===== src/rtl/brent_add_arbiter_pkg.sv =====
// Shared definitions for the round-robin arbiter in front of the shared Brent adder.
package brent_pkg;

    localparam int BRENT_N    = 32;
    localparam int BRENT_NREQ = 4;
    localparam int BRENT_IDW  = $clog2(BRENT_NREQ);

    typedef enum logic [1:0] {
        IDLE = 2'd0,
        CALC = 2'd1,
        HOLD = 2'd2
    } state_t;

    function automatic int next_idx(input int idx, input int nreq);
        return (idx + 1) % nreq;
    endfunction

endpackage


===== src/rtl/brent_add_arbiter_if.sv =====
// Requester and response bus of the adder arbiter; master = clients, slave = arbiter.
interface brent_add_arbiter_if
    import brent_pkg::*;
#(
    parameter int N    = BRENT_N,
    parameter int NREQ = BRENT_NREQ,
    parameter int IDW  = BRENT_IDW
);

    logic [NREQ-1:0]   req_valid;
    logic [NREQ-1:0]   req_ready;
    logic [NREQ*N-1:0] req_a;
    logic [NREQ*N-1:0] req_b;
    logic [NREQ-1:0]   req_cin;
    logic              rsp_valid;
    logic              rsp_ready;
    logic [N:0]        rsp_sum;
    logic [IDW-1:0]    rsp_id;

    modport master (
        output req_valid, req_a, req_b, req_cin, rsp_ready,
        input  req_ready, rsp_valid, rsp_sum, rsp_id
    );

    modport slave (
        input  req_valid, req_a, req_b, req_cin, rsp_ready,
        output req_ready, rsp_valid, rsp_sum, rsp_id
    );

endinterface


===== src/rtl/brent_add_arbiter_adder.sv =====
// Combinational Brent-Kung prefix adder: sum = a + b + cin, carry-out in sum[N].
module brent_add_arbiter_adder #(
    parameter int N = 32
) (
    input  logic [N-1:0] a,
    input  logic [N-1:0] b,
    input  logic         cin,
    output logic [N:0]   sum
);

    // Down-sweep starts one level below the root of the up-sweep tree.
    localparam int TOP = (1 << $clog2(N)) / 4;

    logic [N-1:0] p_bit;
    logic [N-1:0] gg;
    logic [N-1:0] pp;

    always_comb begin
        p_bit = a ^ b;
        gg    = a & b;
        pp    = p_bit;
        gg[0] = gg[0] | (pp[0] & cin);
        for (int d = 1; d < N; d = d * 2) begin
            for (int i = 2 * d - 1; i < N; i = i + 2 * d) begin
                gg[i] = gg[i] | (pp[i] & gg[i-d]);
                pp[i] = pp[i] & pp[i-d];
            end
        end
        for (int d = TOP; d >= 1; d = d / 2) begin
            for (int i = 3 * d - 1; i < N; i = i + 2 * d) begin
                gg[i] = gg[i] | (pp[i] & gg[i-d]);
                pp[i] = pp[i] & pp[i-d];
            end
        end
        sum = {gg[N-1], p_bit ^ {gg[N-2:0], cin}};
    end

endmodule


===== src/rtl/brent_add_arbiter.sv =====
// Round-robin front end sharing one Brent adder among NREQ requesters.
//   state | meaning
//   IDLE  | scanning requests from rr_ptr, grant latches operands
//   CALC  | operand regs drive adder, result captured at end of cycle
//   HOLD  | result offered until consumer accepts it
module brent_add_arbiter
    import brent_pkg::*;
#(
    parameter int N    = BRENT_N,
    parameter int NREQ = BRENT_NREQ,
    parameter int IDW  = BRENT_IDW
) (
    input logic                clk,
    input logic                rst,
    brent_add_arbiter_if.slave bus
);

    state_t         state;
    state_t         next_state;
    logic [IDW-1:0] rr_ptr;
    logic [IDW-1:0] gnt_idx;
    logic           gnt_any;
    logic [N-1:0]   op_a;
    logic [N-1:0]   op_b;
    logic           op_cin;
    logic [IDW-1:0] op_id;
    logic [N:0]     add_sum;

    brent_add_arbiter_adder #(.N(N)) u_adder (
        .a   (op_a),
        .b   (op_b),
        .cin (op_cin),
        .sum (add_sum)
    );

    always_comb begin
        gnt_any = 1'b0;
        gnt_idx = '0;
        for (int k = 0; k < NREQ; k++) begin
            if (!gnt_any && bus.req_valid[(int'(rr_ptr) + k) % NREQ]) begin
                gnt_any = 1'b1;
                gnt_idx = IDW'((int'(rr_ptr) + k) % NREQ);
            end
        end
    end

    always_ff @(posedge clk) begin
        if (rst) begin
            state <= IDLE;
        end else begin
            state <= next_state;
        end
    end

    always_comb begin
        next_state    = state;
        bus.req_ready = '0;
        unique case (state)
            IDLE: begin
                if (gnt_any) begin
                    bus.req_ready = NREQ'(1'b1) << gnt_idx;
                    next_state    = CALC;
                end
            end
            CALC: next_state = HOLD;
            HOLD: begin
                if (bus.rsp_ready) begin
                    next_state = IDLE;
                end
            end
            default: next_state = IDLE;
        endcase
    end

    always_ff @(posedge clk) begin
        if (rst) begin
            rr_ptr        <= '0;
            op_a          <= '0;
            op_b          <= '0;
            op_cin        <= 1'b0;
            op_id         <= '0;
            bus.rsp_valid <= 1'b0;
            bus.rsp_sum   <= '0;
            bus.rsp_id    <= '0;
        end else begin
            unique case (state)
                IDLE: begin
                    if (gnt_any) begin
                        op_a   <= bus.req_a[gnt_idx*N +: N];
                        op_b   <= bus.req_b[gnt_idx*N +: N];
                        op_cin <= bus.req_cin[gnt_idx];
                        op_id  <= gnt_idx;
                    end
                end
                CALC: begin
                    bus.rsp_sum   <= add_sum;
                    bus.rsp_id    <= op_id;
                    bus.rsp_valid <= 1'b1;
                end
                HOLD: begin
                    // Pointer only advances once the result is consumed.
                    if (bus.rsp_ready) begin
                        bus.rsp_valid <= 1'b0;
                        rr_ptr        <= IDW'(next_idx(int'(op_id), NREQ));
                    end
                end
                default: ;
            endcase
        end
    end

endmodule


===== src/flat_wrapper.sv =====
// flat-port wrapper written by rule: the top's interface ports become plain ports
module brent_add_arbiter_flat import brent_pkg::*;
#(
    parameter int N    = BRENT_N,
    parameter int NREQ = BRENT_NREQ,
    parameter int IDW  = BRENT_IDW
)
  (clk, rst, bus_req_valid, bus_req_a, bus_req_b, bus_req_cin, bus_rsp_ready, bus_req_ready, bus_rsp_valid, bus_rsp_sum, bus_rsp_id);
  brent_add_arbiter_if #(.N(N), .NREQ(NREQ), .IDW(IDW)) bus_i ();
  input logic clk;
  input logic rst;
  input wire logic [$bits(bus_i.req_valid)-1:0] bus_req_valid;
  input wire logic [$bits(bus_i.req_a)-1:0] bus_req_a;
  input wire logic [$bits(bus_i.req_b)-1:0] bus_req_b;
  input wire logic [$bits(bus_i.req_cin)-1:0] bus_req_cin;
  input wire logic [$bits(bus_i.rsp_ready)-1:0] bus_rsp_ready;
  output wire logic [$bits(bus_i.req_ready)-1:0] bus_req_ready;
  output wire logic [$bits(bus_i.rsp_valid)-1:0] bus_rsp_valid;
  output wire logic [$bits(bus_i.rsp_sum)-1:0] bus_rsp_sum;
  output wire logic [$bits(bus_i.rsp_id)-1:0] bus_rsp_id;
  assign bus_i.req_valid = bus_req_valid;
  assign bus_i.req_a = bus_req_a;
  assign bus_i.req_b = bus_req_b;
  assign bus_i.req_cin = bus_req_cin;
  assign bus_i.rsp_ready = bus_rsp_ready;
  assign bus_req_ready = bus_i.req_ready;
  assign bus_rsp_valid = bus_i.rsp_valid;
  assign bus_rsp_sum = bus_i.rsp_sum;
  assign bus_rsp_id = bus_i.rsp_id;
  brent_add_arbiter #(.N(N), .NREQ(NREQ), .IDW(IDW)) u_core (.clk(clk), .rst(rst), .bus(bus_i));
endmodule

===== config.mk =====
export PLATFORM = asap7
export DESIGN_NAME = brent_add_arbiter_flat
export DESIGN_NICKNAME = d
export VERILOG_FILES = /design/src/rtl/brent_add_arbiter_pkg.sv /design/src/rtl/brent_add_arbiter_if.sv /design/src/rtl/brent_add_arbiter_adder.sv /design/src/rtl/brent_add_arbiter.sv /design/src/flat_wrapper.sv
export SDC_FILE = /design/constraint.sdc
export NUM_CORES = 1
export LEC_CHECK = 0
export BUFFER_PORTS_ARGS = -buffer_cell BUFx2_ASAP7_75t_R
export CAP_MARGIN = 15
export CELL_PAD_IN_SITES_DETAIL_PLACEMENT = 1
export CELL_PAD_IN_SITES_GLOBAL_PLACEMENT = 2
export CORE_MARGIN = 0.75
export CORE_UTILIZATION = 31
export CORNER = BC
export DETAILED_ROUTE_END_ITERATION = 8
export GPL_TIMING_DRIVEN = 0
export PLACE_DENSITY = 0.79
export SYNTH_ARGS = -nofsm -noshare
export SYNTH_HDL_FRONTEND = slang
export SYNTH_SLANG_ARGS = --single-unit
export TNS_END_PERCENT = 1

===== constraint.sdc =====
# times in ps, capacitances in fF
create_clock -name clk -period 490 [get_ports clk]
set_clock_uncertainty 20 [all_clocks]
set_input_delay 73.5 -clock clk [delete_from_list [all_inputs] [get_ports clk]]
set_output_delay 73.5 -clock clk [all_outputs]
set_load 2 [all_outputs]

Yosys cells after proc, flatten, opt, wreduce, memory -nomap -nowiden
Cells that the tools add are included.
Word-level totals
  register bits: 107
  input port bits: 267
  logic and storage cells: 216
Cells by class
  add/sub/neg operators: 4
  $lt $le $gt $ge: 5
  equal/unequal tests: 4
  shifts and indexed selects: 3
  multiplexer cells: 28
  bitwise operators: 148
  reductions and logical operators: 15
Operators by type and width (number)
  128-bit by 8-bit variable part select with 32-bit output: 2
  1-bit bitwise AND: 84
  32-bit bitwise XOR: 2
  1-bit bitwise OR: 58
  32-bit bitwise AND: 1
  1-bit 2-to-1 mux: 13
  3-bit by 4-bit < comparator with 1-bit output (second input constant): 3
  2-bit 2-to-1 mux: 6
  1-bit binary-select mux with 2-bit select: 5
  4-bit 2-to-1 mux: 2
  2-bit AND reduction: 4
  2-bit by 3-bit < comparator with 1-bit output (second input constant): 2
  2-bit case mux with 3 select lines: 1
  2-bit OR reduction: 3
  2-bit by 1-bit adder with 2-bit output (second input constant): 2
  2-bit adder (second input constant): 2
  1-bit by 2-bit << shifter with 4-bit output (first input constant): 1
  1-bit bitwise AND (first input constant): 3
  1-bit logical AND: 3
  1-bit zero test: 3
  2-bit by 1-bit equality test with 1-bit output (second input constant): 1
  2-bit equality test (second input constant): 1
  2-bit zero test: 1
  2-bit by 1-bit inequality test with 1-bit output (second input constant): 1
  other kinds (3): 3

Depth between registers and ports, before layout
Gate-level depths: netlist of the first run.
  depth in word-level cells: 20
  gate-level depth with buffers: 15
  depth with buffers taken out: 15

Modules after synthesis
A second synthesis of the first run with hierarchy kept.
Unflattened totals
  cell total of the unflattened synthesis: 1052
  area total of the unflattened synthesis: 127.881 sq um
Modules (own cells, without submodules)
  brent_add_arbiter: instances 1, cells an instance 870, area each 106.769 sq um, seq. area each 31.201 sq um
  brent_add_arbiter_adder: instances 1, cells an instance 182, area each 21.112 sq um, seq. area each 0.000 sq um

Worst setup path before layout of the first run
No wires, ideal clock.
  kind: register to register
  start point: reg u_core.op_b[0]
  end point: reg, netlist name u_core.bus.rsp_sum[31]
  library setup time: 15.2 ps
  arrival time: 335.5 ps
  required time: 454.8 ps
  path slack: 119.3 ps
  cell stages (with the launch flop): 16
  buffers on the path: 0
  clock period less this slack: 370.7 ps
  cell sequence: DFFHQNx1 > INVx1 > FAx1 > INVx1 > FAx1 > MAJx2 > MAJx2 > OA211x2 > OR5x1 > AO21x1 > AO21x1 > OA21x2 > FAx1 > XNOR2x2 > NAND2x1 > OA211x2
Between the ends
  longest elaborated chain between the ends: 20
RTL lines
  start: declaration: line brent_add_arbiter.sv:24  | logic [N-1:0] op_b;
  start signal: assignment: line brent_add_arbiter.sv:90  | op_b <= bus.req_b[gnt_idx*N +: N];
  32-bit bitwise XOR: line brent_add_arbiter_adder.sv:19  | p_bit = a ^ b;
  1-bit bitwise AND: line brent_add_arbiter_adder.sv:22  | gg[0] = gg[0] | (pp[0] & cin);
  1-bit bitwise OR *: line brent_add_arbiter_adder.sv:22
  1-bit bitwise AND *: line brent_add_arbiter_adder.sv:25  | gg[i] = gg[i] | (pp[i] & gg[i-d]);
  1-bit bitwise OR *: line brent_add_arbiter_adder.sv:25
  1-bit bitwise AND *: line brent_add_arbiter_adder.sv:25
  1-bit bitwise OR *: line brent_add_arbiter_adder.sv:25
  1-bit bitwise AND *: line brent_add_arbiter_adder.sv:25
  [4 not listed]
  1-bit bitwise OR *: line brent_add_arbiter_adder.sv:31  | gg[i] = gg[i] | (pp[i] & gg[i-d]);
  1-bit bitwise AND *: line brent_add_arbiter_adder.sv:31
  1-bit bitwise OR *: line brent_add_arbiter_adder.sv:31
  1-bit bitwise AND *: line brent_add_arbiter_adder.sv:31
  1-bit bitwise OR *: line brent_add_arbiter_adder.sv:31
  1-bit bitwise AND *: line brent_add_arbiter_adder.sv:31
  1-bit bitwise OR *: line brent_add_arbiter_adder.sv:31
  32-bit bitwise XOR *: line brent_add_arbiter_adder.sv:35  | sum = {gg[N-1], p_bit ^ {gg[N-2:0], cin}};
Every way passes the cells marked *; elsewhere a longest branch is shown, timed or not.
A chain may end at the register's enable or synchronous reset.

Worst setup path in the final report of the first run
  start point: reg u_core.op_b[0]
  end point: reg, netlist name u_core.bus.rsp_sum[31]
Between the ends
  longest elaborated chain between the ends: 20
RTL lines (line)
  32-bit bitwise XOR: brent_add_arbiter_adder.sv:19
  1-bit bitwise AND: brent_add_arbiter_adder.sv:22
  1-bit bitwise OR *: brent_add_arbiter_adder.sv:22
  1-bit bitwise AND *: brent_add_arbiter_adder.sv:25
  1-bit bitwise OR *: brent_add_arbiter_adder.sv:25
  1-bit bitwise AND *: brent_add_arbiter_adder.sv:25
  1-bit bitwise OR *: brent_add_arbiter_adder.sv:25
  1-bit bitwise AND *: brent_add_arbiter_adder.sv:25
  [4 not listed]
  1-bit bitwise OR *: brent_add_arbiter_adder.sv:31
  1-bit bitwise AND *: brent_add_arbiter_adder.sv:31
  1-bit bitwise OR *: brent_add_arbiter_adder.sv:31
  1-bit bitwise AND *: brent_add_arbiter_adder.sv:31
  1-bit bitwise OR *: brent_add_arbiter_adder.sv:31
  1-bit bitwise AND *: brent_add_arbiter_adder.sv:31
  1-bit bitwise OR *: brent_add_arbiter_adder.sv:31
  32-bit bitwise XOR *: brent_add_arbiter_adder.sv:35
Marked as above.

==> results of run 1 <==
path summary, 6_finish.rpt:
| check | start | to | slack, ps |
|---|---|---|---|
| max | u_core.op_b[0] | u_core.bus.rsp_sum[31] | 97 |
| min | rst | u_core.state[1] | 9 |
| max reg2reg | u_core.op_b[0] | u_core.bus.rsp_sum[31] | 97 |
| min reg2reg | u_core.bus.rsp_sum[25] | u_core.bus.rsp_sum[25] | 32 |
flip-flops by register name, summed over array words and instances, names as in the netlist:
| name | flops |
|---|---|
| u_core.op_id | 2 |
| u_core.state | 2 |
| u_core.op_a | 32 |
| u_core.op_b | 32 |
| u_core.bus.rsp_sum | 33 |
| u_core.bus.rsp_valid | 1 |
| u_core.bus.rsp_id | 2 |
| u_core.rr_ptr | 2 |
| u_core.op_cin | 1 |
metrics by stage:
| stage | worst slack [ps] | util (%) | area, um2 | cells | hold slack [ps] |
|---|---|---|---|---|---|
| global placement | 96.42 | 39.42 | 130.9 | 1242 | 31.53 |
| CTS | 95.67 | 39.96 | 132.7 | 1258 | 7.537 |
| detailed placement | 95.33 | 39.42 | 130.9 | 1242 | 31.63 |
| finish | 97.38 | 39.96 | 132.7 | 1258 | 9.357 |
| global route | 86.05 | 39.96 | 132.7 | 1258 | 6.555 |
| floorplan | 119.3 | - | 104.7 | 802 | 35.67 |
kinds of logic after synthesis:
logic type                 share of synthesized area (%)
AOI/OAI and AO/OA                                  34.17
xor gates and xnor gates                           6.739
adders and majority gates                          5.319
buffers and inverters                              7.324
DFF                                                29.80
and+or+nand+nor                                    16.65
worst register-to-register path, stage delays in order (launching register included):
cell	delay, ps
DFFHQNx1_ASAP7_75t_R	37
INVx1_ASAP7_75t_R	14
FAx1_ASAP7_75t_R	17
INVx1_ASAP7_75t_R	12
FAx1_ASAP7_75t_R	26
MAJx2_ASAP7_75t_R	28
MAJx2_ASAP7_75t_R	24
OA211x2_ASAP7_75t_R	27
OR5x1_ASAP7_75t_R	40
AO21x1_ASAP7_75t_R	22
AO21x1_ASAP7_75t_R	22
OA21x2_ASAP7_75t_R	22
FAx1_ASAP7_75t_R	18
XNOR2x2_ASAP7_75t_R	30
NAND2x1_ASAP7_75t_R	7
OA211x2_ASAP7_75t_R	21
power groups by stage:
stage          combinational (W)  sequential (W)  clock, W
2_1_floorplan           0.000418        0.000463         0
3_3_place_gp            0.000536        0.000471         0
3_5_place_dp            0.000539        0.000472         0
4_1_cts                 0.000540        0.000459  0.000181
5_1_grt                 0.000561        0.000463  0.000192
6_report                0.000537        0.000459  0.000180
layer usage:
| layer | share of wire [%] | GRT usage [%] | up-vias |
|---|---|---|---|
| M1 | - | - | 3537 |
| M2 | 39 | 23.25 | 4965 |
| M3 | 43 | 19.54 | 627 |
| M4 | 12 | 5.516 | 155 |
| M5 | 5.1 | 3.379 | 0 |
| M6 | 0 | 0 | 0 |
| M7 | 0 | 0 | - |
layout by cell type (no fill, tap or decap):
| cell | instances |
|---|---|
| FAx1_ASAP7_75t_R | 17 |
| OR2x2_ASAP7_75t_R | 10 |
| AO21x1_ASAP7_75t_R | 102 |
| AND5x1_ASAP7_75t_R | 1 |
| INVx6_ASAP7_75t_R | 2 |
| INVx3_ASAP7_75t_R | 2 |
| INVx2_ASAP7_75t_R | 1 |
| AND3x1_ASAP7_75t_R | 6 |
| AND4x1_ASAP7_75t_R | 3 |
| BUFx2_ASAP7_75t_R | 366 |
| BUFx4_ASAP7_75t_R | 9 |
| OA21x2_ASAP7_75t_R | 22 |
| INVx1_ASAP7_75t_R | 49 |
| OAI21x1_ASAP7_75t_R | 4 |
| BUFx3_ASAP7_75t_R | 5 |
| OA22x2_ASAP7_75t_R | 1 |
| OAI22x1_ASAP7_75t_R | 1 |
| INVx5_ASAP7_75t_R | 1 |
| XOR2x2_ASAP7_75t_R | 29 |
| OA211x2_ASAP7_75t_R | 103 |
| NAND3x1_ASAP7_75t_R | 1 |
| CKINVDCx5p33_ASAP7_75t_R | 1 |
| AND2x2_ASAP7_75t_R | 78 |
| AOI21x1_ASAP7_75t_R | 4 |
| OR4x1_ASAP7_75t_R | 2 |
| OR5x1_ASAP7_75t_R | 1 |
| BUFx6f_ASAP7_75t_R | 5 |
| AO222x2_ASAP7_75t_R | 65 |
| DFFHQNx1_ASAP7_75t_R | 107 |
| MAJx2_ASAP7_75t_R | 16 |
| NOR2x1_ASAP7_75t_R | 2 |
| XNOR2x2_ASAP7_75t_R | 15 |
| OR3x1_ASAP7_75t_R | 5 |
| NAND2x1_ASAP7_75t_R | 88 |
layout make-up:
class / count / area [um2]
clock buffers: 10 / 0.9914
fillers: 2149 / 199.4
plain buffers: 69 / 5.468
inverters: 50 / 2.202
repair buffers: 306 / 22.31
well taps: 134 / 3.907
multi-input cells: 576 / 65.84
clock inverters: 6 / 0.8019
flip-flops and latches: 107 / 31.20
==> flow_summary.html, run 1 <==
<table>
<tr><th>Metric</th><th>Value</th></tr>
<tr><th colspan="2">Drt</th></tr>
<tr><td>Remaining design rule violation count</td><td>0</td></tr>
<tr><td>WL M4</td><td>around 430 um</td></tr>
<tr><td>DRC violation total after the first TritonRoute iteration</td><td>~200</td></tr>
<tr><td>M3 Routed Length</td><td>1508 um</td></tr>
<tr><td>Number of search-and-repair iterations in the first detailed-routing pass</td><td>4</td></tr>
<tr><td>Routed via count divided by cell count</td><td>7.380</td></tr>
<tr><td>Post-Route WL</td><td>3484 um</td></tr>
<tr><td>Routed vias</td><td>9,284</td></tr>
<tr><td>Remaining antenna violation count</td><td>0</td></tr>
<tr><td>Wirelength per Cell</td><td>2.769 um</td></tr>
<tr><td>Routed length on M2</td><td>1366 um</td></tr>
<tr><th colspan="2">Place</th></tr>
<tr><td>Count of input and output buffers</td><td>306</td></tr>
<tr><td>Routability Congestion</td><td>roughly 0.57</td></tr>
<tr><td>DP Wirelength</td><td>2987 um</td></tr>
<tr><th colspan="2">Clock tree</th></tr>
<tr><td>TritonCTS clock tree</td><td>built</td></tr>
<tr><td>Deepest level of the CTS H-tree</td><td>3</td></tr>
<tr><td>Root cell of the clock tree</td><td>BUFx4_ASAP7_75t_R</td></tr>
<tr><td>Clock sinks</td><td>around 110</td></tr>
<tr><td>Largest buffer count on any clock path</td><td>2</td></tr>
<tr><td>CTS resizes</td><td>0</td></tr>
<tr><td>Reg clk slew, reported paths</td><td>25 ps</td></tr>
<tr><td>Post-CTS setup buffer count</td><td>0</td></tr>
<tr><td>CTS Hold Bufs</td><td>0</td></tr>
<tr><td>Latest clock arrival within the worst-skew pair</td><td>between 50 and 60 ps</td></tr>
<tr><td>Number of buffers created by CTS</td><td>9</td></tr>
<tr><th colspan="2">Timing</th></tr>
<tr><td>Max-slew violation count</td><td>0</td></tr>
<tr><td>Transition time at the pin with the least slew margin</td><td>56.62 ps</td></tr>
<tr><td>Final setup violation count</td><td>0</td></tr>
<tr><td>Max-Slew Margin vs Limit</td><td>approximately 80%</td></tr>
<tr><td>Final cycle utilization of the critical path</td><td>80.13%</td></tr>
<tr><td>Number of hold violations in the final report</td><td>0</td></tr>
<tr><td>Fmax achieved</td><td>~2.5 GHz</td></tr>
<tr><td>Setup repair after global routing missed its margin</td><td>no</td></tr>
<tr><td>Min Tclk post-route</td><td>392.6 ps</td></tr>
<tr><td>Accumulated negative setup slack</td><td>0 ps</td></tr>
<tr><th colspan="2">Setup path</th></tr>
<tr><td>Sort of element at the end of the critical path</td><td>register</td></tr>
<tr><td>Count of buffering cells on the critical path with inverters included</td><td>2</td></tr>
<tr><td>Crit Path Category</td><td>reg2reg</td></tr>
<tr><td>Crit-path most repeated cell</td><td>FAx1_ASAP7_75t_R</td></tr>
<tr><td>Slowest cell on crit path</td><td>OR5x1_ASAP7_75t_R</td></tr>
<tr><td>Cells along the critical path</td><td>INVx1, FAx1, INVx1, FAx1, MAJx2, MAJx2, OA211x2, OR5x1, AO21x1, AO21x1, OA21x2, FAx1, XNOR2x2, NAND2x1, OA211x2</td></tr>
<tr><td>Data required time of the worst path</td><td>514 ps</td></tr>
<tr><td>Maximum fanout along the worst path</td><td>3</td></tr>
<tr><td>Element type at the critical path start</td><td>register</td></tr>
<tr><td>Arrival time worst endpoint</td><td>approximately 420 ps</td></tr>
<tr><td>Gate family responsible for the most delay along the worst path</td><td>compound AO/OA/AOI/OAI gates</td></tr>
<tr><td>R2R depth</td><td>15</td></tr>
<tr><td>Critical Path Max Stage Delay</td><td>39 ps</td></tr>
<tr><td>WP depth</td><td>15</td></tr>
<tr><th colspan="2">Power and ir drop</th></tr>
<tr><td>Power Density</td><td>8858 mW/mm2</td></tr>
<tr><td>Design internal power</td><td>0.0007649 W</td></tr>
<tr><td>Power dissipated by switching net loads</td><td>0.0004107 W</td></tr>
<tr><td>Part of the power in registers</td><td>39.0%</td></tr>
<tr><td>Switching Fraction</td><td>34.94%</td></tr>
<tr><td>Logic gate share of total power</td><td>a little under half</td></tr>
<tr><td>Power consumption</td><td>about 0.0012 W</td></tr>
<tr><td>Pleak</td><td>roughly 84 nW</td></tr>
<tr><td>Maximum vdd ir drop</td><td>0.002243 V</td></tr>
<tr><td>Share of power burned in the clock network</td><td>15.3%</td></tr>
<tr><th colspan="2">Layout</th></tr>
<tr><td>Final net count</td><td>1,403</td></tr>
<tr><td>Share of post-route cells with drive strength above 1</td><td>65.04%</td></tr>
<tr><td>Layout overhead on the synthesized area</td><td>26.75%</td></tr>
<tr><td>Antenna diode count</td><td>0</td></tr>
<tr><th colspan="2">Global routing</th></tr>
<tr><td>Remaining Overflow, GRT</td><td>0</td></tr>
<tr><td>Largest net degree at the start of global routing</td><td>19</td></tr>
<tr><td>Number of global-route vias before repair</td><td>9,047</td></tr>
<tr><td>Gr usage total</td><td>10.52%</td></tr>
<tr><td>Wire length of the first global-routing pass</td><td>5043 um</td></tr>
<tr><th colspan="2">Die</th></tr>
<tr><td># IOs</td><td>307</td></tr>
<tr><td>Initial cell density of the core</td><td>31.53%</td></tr>
<tr><td>Die X-Extent</td><td>19.88 um</td></tr>
<tr><td>Site Rows</td><td>67</td></tr>
<tr><td>Area of the core</td><td>332.1 um2</td></tr>
<tr><td>Chip height</td><td>19.88 um</td></tr>
<tr><td>Die footprint</td><td>approximately 400 um2</td></tr>
<tr><th colspan="2">Synth</th></tr>
<tr><td>Count of unique library cells instantiated by Yosys</td><td>29</td></tr>
<tr><td>Predominant post-synthesis flop cell</td><td>DFFHQNx1_ASAP7_75t_R</td></tr>
<tr><td>Yosys synthesis warning count</td><td>1</td></tr>
<tr><td>Fraction of registers with async set or reset after synthesis</td><td>0%</td></tr>
<tr><td>Main area contributors after synthesis</td><td>DFFHQNx1_ASAP7_75t_R, OA211x2_ASAP7_75t_R, AO222x2_ASAP7_75t_R</td></tr>
<tr><td>Most numerous cell in the Yosys netlist</td><td>DFFHQNx1_ASAP7_75t_R</td></tr>
<tr><td>Number of synthesized register bits</td><td>107</td></tr>
<tr><td>Synthesized area divided by synthesized cell count</td><td>between 0.1 and 0.15 um2</td></tr>
<tr><td>Proportion of netlist area held by the largest area contributor</td><td>a little under 30%</td></tr>
<tr><td>Synthesized cell area</td><td>104.7 um2</td></tr>
<tr><td>Part of the Yosys area used for sequential elements</td><td>29.80%</td></tr>
<tr><td>Biggest area consumer among synthesized cells</td><td>DFFHQNx1_ASAP7_75t_R</td></tr>
<tr><td>Net count of the mapped netlist</td><td>approximately 1,100</td></tr>
<tr><td>Ranking of synthesized cells by instance count</td><td>DFFHQNx1_ASAP7_75t_R, OA211x2_ASAP7_75t_R, AO21x1_ASAP7_75t_R</td></tr>
<tr><td>Syn Inst Count</td><td>802</td></tr>
<tr><th colspan="2">Run status</th></tr>
<tr><td>Status</td><td>complete, no violations</td></tr>
<tr><th colspan="2">Min path</th></tr>
<tr><td>Hold Path Stages</td><td>2</td></tr>
<tr><td>Path class of the lowest-slack min-delay path</td><td>in2reg</td></tr>
<tr><th colspan="2">Job</th></tr>
<tr><td>Number of max-capacitance violations reported</td><td>0</td></tr>
</table>
(Power assumes the default switching activity.)
==> inputs of run 2 (changes only) <==
Clock period 490 ps to 390 ps, I/O delays scaled along.
==> run 2 against run 1 <==
Core utilization about the same. Sequential cell count unchanged. Non-clock buffer count increased by 1. Cell count hardly changed. Critical path depth unchanged. Clock power increased by 26%. Critical endpoint unchanged. Largest power group unchanged. Highest routed layer unchanged.
==> flow_summary.html, run 2 (synthesis gave the netlist of run 1 again) <==
<table>
<tr><th>Metric</th><th>Value</th></tr>
<tr><th colspan="2">Clock tree</th></tr>
<tr><td>Largest buffer count on any clock path</td><td>2 (unchanged)</td></tr>
<tr><td>Clock sinks</td><td>107 (unchanged)</td></tr>
<tr><td>TritonCTS clock tree</td><td>built</td></tr>
<tr><td>Reg clk slew, reported paths</td><td>25 ps (about the same)</td></tr>
<tr><td>Root cell of the clock tree</td><td>BUFx4_ASAP7_75t_R</td></tr>
<tr><td>Latest clock arrival within the worst-skew pair</td><td>52 ps (about the same)</td></tr>
<tr><td>Deepest level of the CTS H-tree</td><td>3 (unchanged)</td></tr>
<tr><td>Number of buffers created by CTS</td><td>9 (unchanged)</td></tr>
<tr><th colspan="2">Place</th></tr>
<tr><td>Count of input and output buffers</td><td>306 (unchanged)</td></tr>
<tr><td>DP Wirelength</td><td>2987 um (unchanged)</td></tr>
<tr><td>Routability Congestion</td><td>0.5720 (unchanged)</td></tr>
<tr><td>Post-detailed-placement cell area</td><td>130.9 um2 (unchanged)</td></tr>
<tr><td>Post-placement cell count</td><td>1,242 (unchanged)</td></tr>
<tr><th colspan="2">Min path</th></tr>
<tr><td>Path class of the lowest-slack min-delay path</td><td>in2reg</td></tr>
<tr><th colspan="2">Drt</th></tr>
<tr><td>Routed vias</td><td>9,282 (-0.022%)</td></tr>
<tr><td>DRC violation total after the first TritonRoute iteration</td><td>197 (-3.0%)</td></tr>
<tr><td>Post-Route WL</td><td>3485 um (about the same)</td></tr>
<tr><td>M3 Routed Length</td><td>1508 um (unchanged)</td></tr>
<tr><td>Routed via count divided by cell count</td><td>7.373 (-0.10%)</td></tr>
<tr><td>Remaining design rule violation count</td><td>0 (unchanged)</td></tr>
<tr><td>Remaining antenna violation count</td><td>0 (unchanged)</td></tr>
<tr><td>Number of search-and-repair iterations in the first detailed-routing pass</td><td>4 (unchanged)</td></tr>
<tr><td>WL M4</td><td>436 um (+0.69%)</td></tr>
<tr><td>Wirelength per Cell</td><td>2.768 um (about the same)</td></tr>
<tr><td>Routed length on M2</td><td>1363 um (-0.22%)</td></tr>
<tr><th colspan="2">Setup path</th></tr>
<tr><td>Arrival time worst endpoint</td><td>407 ps (-9 ps)</td></tr>
<tr><td>Maximum fanout along the worst path</td><td>3 (unchanged)</td></tr>
<tr><td>Crit-path most repeated cell</td><td>FAx1_ASAP7_75t_R</td></tr>
<tr><td>Element type at the critical path start</td><td>register</td></tr>
<tr><td>Critical Path Max Stage Delay</td><td>41 ps (about the same)</td></tr>
<tr><td>Slowest cell on crit path</td><td>DFFHQNx1_ASAP7_75t_R</td></tr>
<tr><td>Cells along the critical path</td><td>INVx2, FAx1, INVx1, FAx1, MAJx2, MAJx2, OA211x2, OR5x1, AO21x1, AO21x2, OA21x2, FAx1, XNOR2x2, NAND2x1, OA211x2</td></tr>
<tr><td>Sort of element at the end of the critical path</td><td>register</td></tr>
<tr><td>Crit Path Category</td><td>reg2reg</td></tr>
<tr><td>Data required time of the worst path</td><td>414 ps (-100 ps)</td></tr>
<tr><th colspan="2">Timing</th></tr>
<tr><td>Max-Slew Margin vs Limit</td><td>82.40% (+0.096 points)</td></tr>
<tr><td>Min Tclk post-route</td><td>383.1 ps (-9.466 ps)</td></tr>
<tr><td>Final setup violation count</td><td>0 (unchanged)</td></tr>
<tr><td>Fmax achieved</td><td>2.610 GHz (+2.5%)</td></tr>
<tr><td>Final cycle utilization of the critical path</td><td>98.24% (+18 points)</td></tr>
<tr><td>Transition time at the pin with the least slew margin</td><td>56.31 ps (-0.3066 ps)</td></tr>
<tr><td>Max-slew violation count</td><td>0 (unchanged)</td></tr>
<tr><td>Number of hold violations in the final report</td><td>0 (unchanged)</td></tr>
<tr><td>Worst hold margin</td><td>6.143 ps (-3.214 ps)</td></tr>
<tr><td>Setup repair after global routing missed its margin</td><td>yes</td></tr>
<tr><th colspan="2">Job</th></tr>
<tr><td>Number of max-capacitance violations reported</td><td>0 (unchanged)</td></tr>
<tr><th colspan="2">Die</th></tr>
<tr><td>Area of the core</td><td>332.1 um2 (unchanged)</td></tr>
<tr><td>Die footprint</td><td>395.1 um2 (unchanged)</td></tr>
<tr><td>Chip height</td><td>19.88 um (unchanged)</td></tr>
<tr><td>Initial cell density of the core</td><td>31.53% (unchanged)</td></tr>
<tr><td>Die X-Extent</td><td>19.88 um (unchanged)</td></tr>
<tr><td># IOs</td><td>307 (unchanged)</td></tr>
<tr><td>Site Rows</td><td>67 (unchanged)</td></tr>
<tr><th colspan="2">Global routing</th></tr>
<tr><td>Number of global-route vias before repair</td><td>9,049 (+0.022%)</td></tr>
<tr><td>Largest net degree at the start of global routing</td><td>19 (unchanged)</td></tr>
<tr><td>Gr usage total</td><td>10.51% (about the same)</td></tr>
<tr><td>Remaining Overflow, GRT</td><td>0 (unchanged)</td></tr>
<tr><td>Wire length of the first global-routing pass</td><td>5041 um (about the same)</td></tr>
<tr><th colspan="2">Layout</th></tr>
<tr><td>Final core utilization</td><td>39.99% (about the same)</td></tr>
<tr><td>Antenna diode count</td><td>0 (unchanged)</td></tr>
<tr><td>Reg with most FFs</td><td>u_core.bus.rsp_sum</td></tr>
<tr><td>Finished Cell Area</td><td>132.8 um2 (about the same)</td></tr>
<tr><td>Most common cell after layout, fill and taps aside</td><td>BUFx2_ASAP7_75t_R</td></tr>
<tr><td>Largest registers</td><td>u_core.bus.rsp_sum: 33 flops, u_core.op_a: 32 flops, u_core.op_b: 32 flops</td></tr>
<tr><td>Share of post-route cells with drive strength above 1</td><td>65.24% (+0.21 points)</td></tr>
<tr><td>Max reg flops</td><td>33 (unchanged)</td></tr>
<tr><td>Final net count</td><td>1,404 (+0.071%)</td></tr>
<tr><td>Layout overhead on the synthesized area</td><td>26.84% (about the same)</td></tr>
<tr><td>Layout Cells excl Fill</td><td>1,259 (+0.079%)</td></tr>
<tr><td>Top library cells by usage in the layout, fill and taps aside</td><td>BUFx2_ASAP7_75t_R, DFFHQNx1_ASAP7_75t_R, OA211x2_ASAP7_75t_R, AO21x1_ASAP7_75t_R, NAND2x1_ASAP7_75t_R</td></tr>
<tr><th colspan="2">Run status</th></tr>
<tr><td>Status</td><td>complete, no violations</td></tr>
<tr><th colspan="2">Power and ir drop</th></tr>
<tr><td>Maximum vdd ir drop</td><td>0.002840 V (+27%)</td></tr>
<tr><td>Power Density</td><td>11,120 mW/mm2 (+26%)</td></tr>
<tr><td>Pleak</td><td>83.82 nW (+0.12%)</td></tr>
</table>
run 2: changes by cell type in the layout (fill, tap and decap cells not counted):
cell / previous run / this run
AO21x2_ASAP7_75t_R: 0 / 1
AO21x1_ASAP7_75t_R: 102 / 101
BUFx2_ASAP7_75t_R: 366 / 367
INVx2_ASAP7_75t_R: 1 / 2
INVx1_ASAP7_75t_R: 49 / 48
run 2: routing by layer:
| metal | vias to the layer above | share of wire (%) | track usage, % |
|---|---|---|---|
| M5 | 0 | 5.0 | 3.379 |
| M2 | 5005 | 39 | 23.24 |
| M1 | 3539 | - | - |
| M7 | - | 0 | 0 |
| M4 | 161 | 13 | 5.516 |
| M6 | 0 | 0 | 0 |
| M3 | 577 | 43 | 19.54 |
run 2: cell type report:
| type | count | area (um2) |
|---|---|---|
| plain buffers | 69 | 5.468 |
| clock buffers | 10 | 0.9914 |
| clock inverters | 6 | 0.8019 |
| fillers | 2152 | 199.3 |
| inverters | 50 | 2.216 |
| multi-input cells | 576 | 65.86 |
| flip-flops and latches | 107 | 31.20 |
| well taps | 134 | 3.907 |
| repair buffers | 307 | 22.38 |
run 2: through the flow:
stage / TNS (ps) / power, W / setup WS, ps
2_1_floorplan: 0 / 0.001107 / 19.26
3_3_place_gp: -5.269 / 0.001265 / -3.584
3_5_place_dp: -8.023 / 0.001270 / -4.670
4_1_cts: 0 / 0.001483 / 2.344
5_1_grt: -4.362 / 0.001527 / -2.729
6_report: 0 / 0.001478 / 6.850
run 2: repair_timing:
action	4_1_cts	5_1_grt
endpoints found under the hold margin	1	0
pin swaps	2	2
gates resized for setup	2	0
setup buffers	0	0
hold buffers	1	0
endpoints found under the setup margin	2	2
run 2: final timing paths:
path | from | slack [ps] | depth (start not counted) | end
max | u_core.op_b[0] | 7 | 15 | u_core.bus.rsp_sum[31]
min | rst | 6 | 3 | u_core.state[1]
max reg2reg | u_core.op_b[0] | 7 | 15 | u_core.bus.rsp_sum[31]
min reg2reg | u_core.bus.rsp_sum[31] | 32 | 2 | u_core.bus.rsp_sum[31]
run 2: where the power goes:
| group | internal [W] | total [W] | leakage (nW) | switching [W] |
|---|---|---|---|---|
| clock | 0.0000717 | 0.000227 | 1.20 | 0.000155 |
| sequential | 0.000505 | 0.000576 | 17.2 | 0.0000714 |
| combinational | 0.000384 | 0.000674 | 65.4 | 0.000290 |
| total | 0.000961 | 0.00148 | 83.8 | 0.000516 |
run 2: worst max-delay path: cells and delay by family (launching register included):
kind | cells | cell delay (ps)
AOI/OAI and AO/OA | 5 | 110
adders and majority gates | 5 | 108
DFF | 1 | 41
and+or+nand+nor | 2 | 40
xor gates and xnor gates | 1 | 30
buffers and inverters | 2 | 23
==> inputs of run 3 (changes only) <==
Settings changed: CORE_UTILIZATION 31 to 25, PLACE_DENSITY 0.79 to 0.66.
==> run 3 against run 2 <==
First-iteration DRC count increased by 32%. Critical path depth unchanged. Non-clock buffer count increased by 3. Count of clock-buffer cells in the layout unchanged. Sequential cell count unchanged. Core utilization decreased by 7.7 points. Combinational power increased by 1%. Clock power increased by 4%. Design area increased by 0.48%. Register-to-register slack improved by 6 ps. Sequential power about the same. Largest power group unchanged.
==> flow_summary.html, run 3 (synthesis gave the netlist of run 1 again) <==
<table>
<tr><th>Metric</th><th>Value</th></tr>
<tr><th colspan="2">Clock tree</th></tr>
<tr><td>Number of buffers created by CTS</td><td>9 (unchanged)</td></tr>
<tr><td>Reg clk slew, reported paths</td><td>29 ps (+4 ps)</td></tr>
<tr><td>Largest buffer count on any clock path</td><td>2 (unchanged)</td></tr>
<tr><td>Latest clock arrival within the worst-skew pair</td><td>53 ps (about the same)</td></tr>
<tr><td>Clock sinks</td><td>107 (unchanged)</td></tr>
<tr><td>Deepest level of the CTS H-tree</td><td>3 (unchanged)</td></tr>
<tr><td>Root cell of the clock tree</td><td>BUFx4_ASAP7_75t_R</td></tr>
<tr><td>TritonCTS clock tree</td><td>built</td></tr>
<tr><th colspan="2">Die</th></tr>
<tr><td>Site Rows</td><td>75 (+12%)</td></tr>
<tr><td>Chip height</td><td>21.97 um (+10%)</td></tr>
<tr><td>Die X-Extent</td><td>21.97 um (+10%)</td></tr>
<tr><td># IOs</td><td>307 (unchanged)</td></tr>
<tr><td>Die footprint</td><td>482.5 um2 (+22%)</td></tr>
<tr><td>Initial cell density of the core</td><td>25.33% (-6.2 points)</td></tr>
<tr><td>Area of the core</td><td>413.3 um2 (+24%)</td></tr>
<tr><th colspan="2">Setup path</th></tr>
<tr><td>Termination of the worst setup path</td><td>u_core.bus.rsp_sum[31]</td></tr>
<tr><td>Arrival time worst endpoint</td><td>403 ps (-4 ps)</td></tr>
<tr><td>Endpoint of the worst register-to-register path</td><td>u_core.bus.rsp_sum[31]</td></tr>
<tr><td>Maximum fanout along the worst path</td><td>3 (unchanged)</td></tr>
<tr><td>Reg2Reg Setup Slack</td><td>13 ps (+6 ps)</td></tr>
<tr><td>Data required time of the worst path</td><td>415 ps (+2 ps)</td></tr>
<tr><td>Element type at the critical path start</td><td>register</td></tr>
<tr><td>R2R depth</td><td>15 (unchanged)</td></tr>
<tr><td>Crit Path Category</td><td>reg2reg</td></tr>
<tr><td>Critical Path Start</td><td>u_core.op_b[0]</td></tr>
<tr><td>Reg-to-reg startpoint</td><td>u_core.op_b[0]</td></tr>
<tr><td>Sort of element at the end of the critical path</td><td>register</td></tr>
<tr><th colspan="2">Layout</th></tr>
<tr><td>Top library cells by usage in the layout, fill and taps aside</td><td>BUFx2_ASAP7_75t_R, DFFHQNx1_ASAP7_75t_R, OA211x2_ASAP7_75t_R, AO21x1_ASAP7_75t_R, NAND2x1_ASAP7_75t_R</td></tr>
<tr><td>Most common cell after layout, fill and taps aside</td><td>BUFx2_ASAP7_75t_R</td></tr>
<tr><td>FILL cells</td><td>2,443 (+14%)</td></tr>
<tr><td>Antenna diode count</td><td>0 (unchanged)</td></tr>
<tr><td>Final net count</td><td>1,407 (+0.21%)</td></tr>
<tr><td>Reg with most FFs</td><td>u_core.bus.rsp_sum</td></tr>
<tr><td>Share of post-route cells with drive strength above 1</td><td>65.34% (+0.092 points)</td></tr>
<tr><td>Largest registers</td><td>u_core.bus.rsp_sum: 33 flops, u_core.op_a: 32 flops, u_core.op_b: 32 flops</td></tr>
<tr><td>Max reg flops</td><td>33 (unchanged)</td></tr>
<tr><td>Layout overhead on the synthesized area</td><td>27.46%</td></tr>
<tr><th colspan="2">Drt</th></tr>
<tr><td>Routed via count divided by cell count</td><td>7.195 (-2.4%)</td></tr>
<tr><td>M3 Routed Length</td><td>1639 um (+8.7%)</td></tr>
<tr><td>WL M4</td><td>424 um (-2.8%)</td></tr>
<tr><td>Routed length on M2</td><td>1605 um (+18%)</td></tr>
<tr><td>Remaining design rule violation count</td><td>0 (unchanged)</td></tr>
<tr><td>Remaining antenna violation count</td><td>0 (unchanged)</td></tr>
<tr><td>Routed vias</td><td>9,195 (-0.94%)</td></tr>
<tr><td>DRC violation total after the first TritonRoute iteration</td><td>261 (+32%)</td></tr>
<tr><td>Number of search-and-repair iterations in the first detailed-routing pass</td><td>4 (unchanged)</td></tr>
<tr><td>Post-Route WL</td><td>3803 um (+9.1%)</td></tr>
<tr><td>Wirelength per Cell</td><td>2.976 um (+7.5%)</td></tr>
<tr><th colspan="2">Timing</th></tr>
<tr><td>Final setup violation count</td><td>0 (unchanged)</td></tr>
<tr><td>Transition time at the pin with the least slew margin</td><td>57.76 ps (+1.446 ps)</td></tr>
<tr><td>Min Tclk post-route</td><td>377.4 ps (-5.782 ps)</td></tr>
<tr><td>Worst hold margin</td><td>4.055 ps (-2.088 ps)</td></tr>
<tr><td>Number of hold violations in the final report</td><td>0 (unchanged)</td></tr>
<tr><td>Max-slew violation count</td><td>0 (unchanged)</td></tr>
<tr><td>Final cycle utilization of the critical path</td><td>96.76% (-1.5 points)</td></tr>
<tr><td>Fmax achieved</td><td>2.650 GHz (+1.5%)</td></tr>
<tr><td>Max-Slew Margin vs Limit</td><td>81.95% (-0.45 points)</td></tr>
<tr><td>Setup repair after global routing missed its margin</td><td>no</td></tr>
<tr><td>Crit path setup slack, layout</td><td>12.63 ps (+5.782 ps)</td></tr>
<tr><th colspan="2">Global routing</th></tr>
<tr><td>Number of global-route vias before repair</td><td>8,988 (-0.67%)</td></tr>
<tr><td>Remaining Overflow, GRT</td><td>0 (unchanged)</td></tr>
<tr><td>Gr usage total</td><td>9.283% (-1.2 points)</td></tr>
<tr><td>Wire length of the first global-routing pass</td><td>5425 um (+7.6%)</td></tr>
<tr><td>Largest net degree at the start of global routing</td><td>20 (+1)</td></tr>
<tr><th colspan="2">Run status</th></tr>
<tr><td>Status</td><td>complete, no violations</td></tr>
<tr><th colspan="2">Min path</th></tr>
<tr><td>Path class of the lowest-slack min-delay path</td><td>in2reg</td></tr>
<tr><th colspan="2">Place</th></tr>
<tr><td>Count of input and output buffers</td><td>306 (unchanged)</td></tr>
<tr><td>Post-placement worst setup slack</td><td>-8.475 ps (-3.805 ps)</td></tr>
<tr><td>DP Wirelength</td><td>3283 um (+9.9%)</td></tr>
<tr><td>Routability Congestion</td><td>0.5726 (+0.10%)</td></tr>
<tr><th colspan="2">Power and ir drop</th></tr>
<tr><td>Maximum vdd ir drop</td><td>0.002651 V (-6.7%)</td></tr>
<tr><td>Power Density</td><td>11,200 mW/mm2 (+0.72%)</td></tr>
<tr><td>Pleak</td><td>84.37 nW (+0.66%)</td></tr>
<tr><th colspan="2">Job</th></tr>
<tr><td>Number of max-capacitance violations reported</td><td>0 (unchanged)</td></tr>
</table>
-- run 3: cell types whose count changed in the layout (fill, tap and decap cells not counted), sizes merged --
| cell | change |
|---|---|
| CKINVDC | -1 |
| BUF | +3 |
| INV | +1 |
-- run 3: cell type report --
| class | count | area (um2) | area share [%] |
|---|---|---|---|
| flip-flops and latches | 107 | 31.20 | 23.38 |
| clock buffers | 10 | 0.9914 | 0.7428 |
| multi-input cells | 576 | 65.86 | 49.34 |
| plain buffers | 69 | 5.468 | 4.097 |
| inverters | 50 | 2.216 | 1.660 |
| repair buffers | 310 | 22.64 | 16.97 |
| clock inverters | 6 | 0.7144 | 0.5353 |
| well taps | 150 | 4.374 | 3.277 |
-- run 3: where the power goes --
group,internal [W],switching [W],total [W]
Clock,0.0000748,0.000162,0.000237
Sequential,0.000505,0.0000710,0.000576
Combinational,0.000386,0.000296,0.000682
Total,0.000966,0.000529,0.00150
-- run 3: timing repair --
action                     in CTS  in global routing
hold buffers                    1                  0
cloned                          0                  0
hold endpoints to repair        1                  0
setup buffers                   1                  2
pin swaps                       2                  2
gates resized for setup         1                  1
setup endpoints to repair       2                  2
-- run 3: how the worst min path moves through the flow --
stage | start | endpoint | slack, ps | cells after the start
6_report | bus_rsp_ready | u_core.state[1] | 4 | 3
5_1_grt | bus_rsp_ready | u_core.state[1] | 2 | 3
4_1_cts | bus_rsp_ready | u_core.state[1] | 3 | 3
3_5_place_dp | u_core.bus.rsp_sum[31] | u_core.bus.rsp_sum[31] | 32 | 2
3_3_place_gp | u_core.bus.rsp_sum[31] | u_core.bus.rsp_sum[31] | 32 | 2
2_1_floorplan | rst | u_core.state[1] | 33 | 1
-- run 3: metrics by stage --
| stage | setup TNS [ps] | total power (W) | util, % | cells | area (um2) |
|---|---|---|---|---|---|
| 2_1_floorplan | 0 | 0.001107 | - | 802 | 104.7 |
| 3_3_place_gp | -13.59 | 0.001276 | 31.79 | 1258 | 131.4 |
| 3_5_place_dp | -14.58 | 0.001279 | 31.79 | 1258 | 131.4 |
| 4_1_cts | 0 | 0.001506 | 32.24 | 1276 | 133.3 |
| 5_1_grt | 0 | 0.001549 | 32.29 | 1278 | 133.5 |
| 6_report | 0 | 0.001495 | 32.29 | 1278 | 133.5 |
-- run 3: critical path, cell delays in order (launching register included) --
cell and delay (ps):
DFFHQNx1_ASAP7_75t_R 41, INVx2_ASAP7_75t_R 11, FAx1_ASAP7_75t_R 15, INVx1_ASAP7_75t_R 12
FAx1_ASAP7_75t_R 22, MAJx2_ASAP7_75t_R 26, MAJx2_ASAP7_75t_R 24, OA211x2_ASAP7_75t_R 26
OR5x1_ASAP7_75t_R 32, AO21x1_ASAP7_75t_R 21, AO21x2_ASAP7_75t_R 22, OA21x2_ASAP7_75t_R 20
FAx1_ASAP7_75t_R 17, XNOR2x2_ASAP7_75t_R 30, NAND2x1_ASAP7_75t_R 7, OA211x2_ASAP7_75t_R 20
-- run 3: per-layer routing --
layer	vias up	global-route usage, %	part of all wire, %
M7	-	0	0
M1	3544	-	-
M5	2	2.189	3.5
M3	509	17.26	43
M6	0	0	0
M2	4977	21.05	42
M4	163	5.056	11
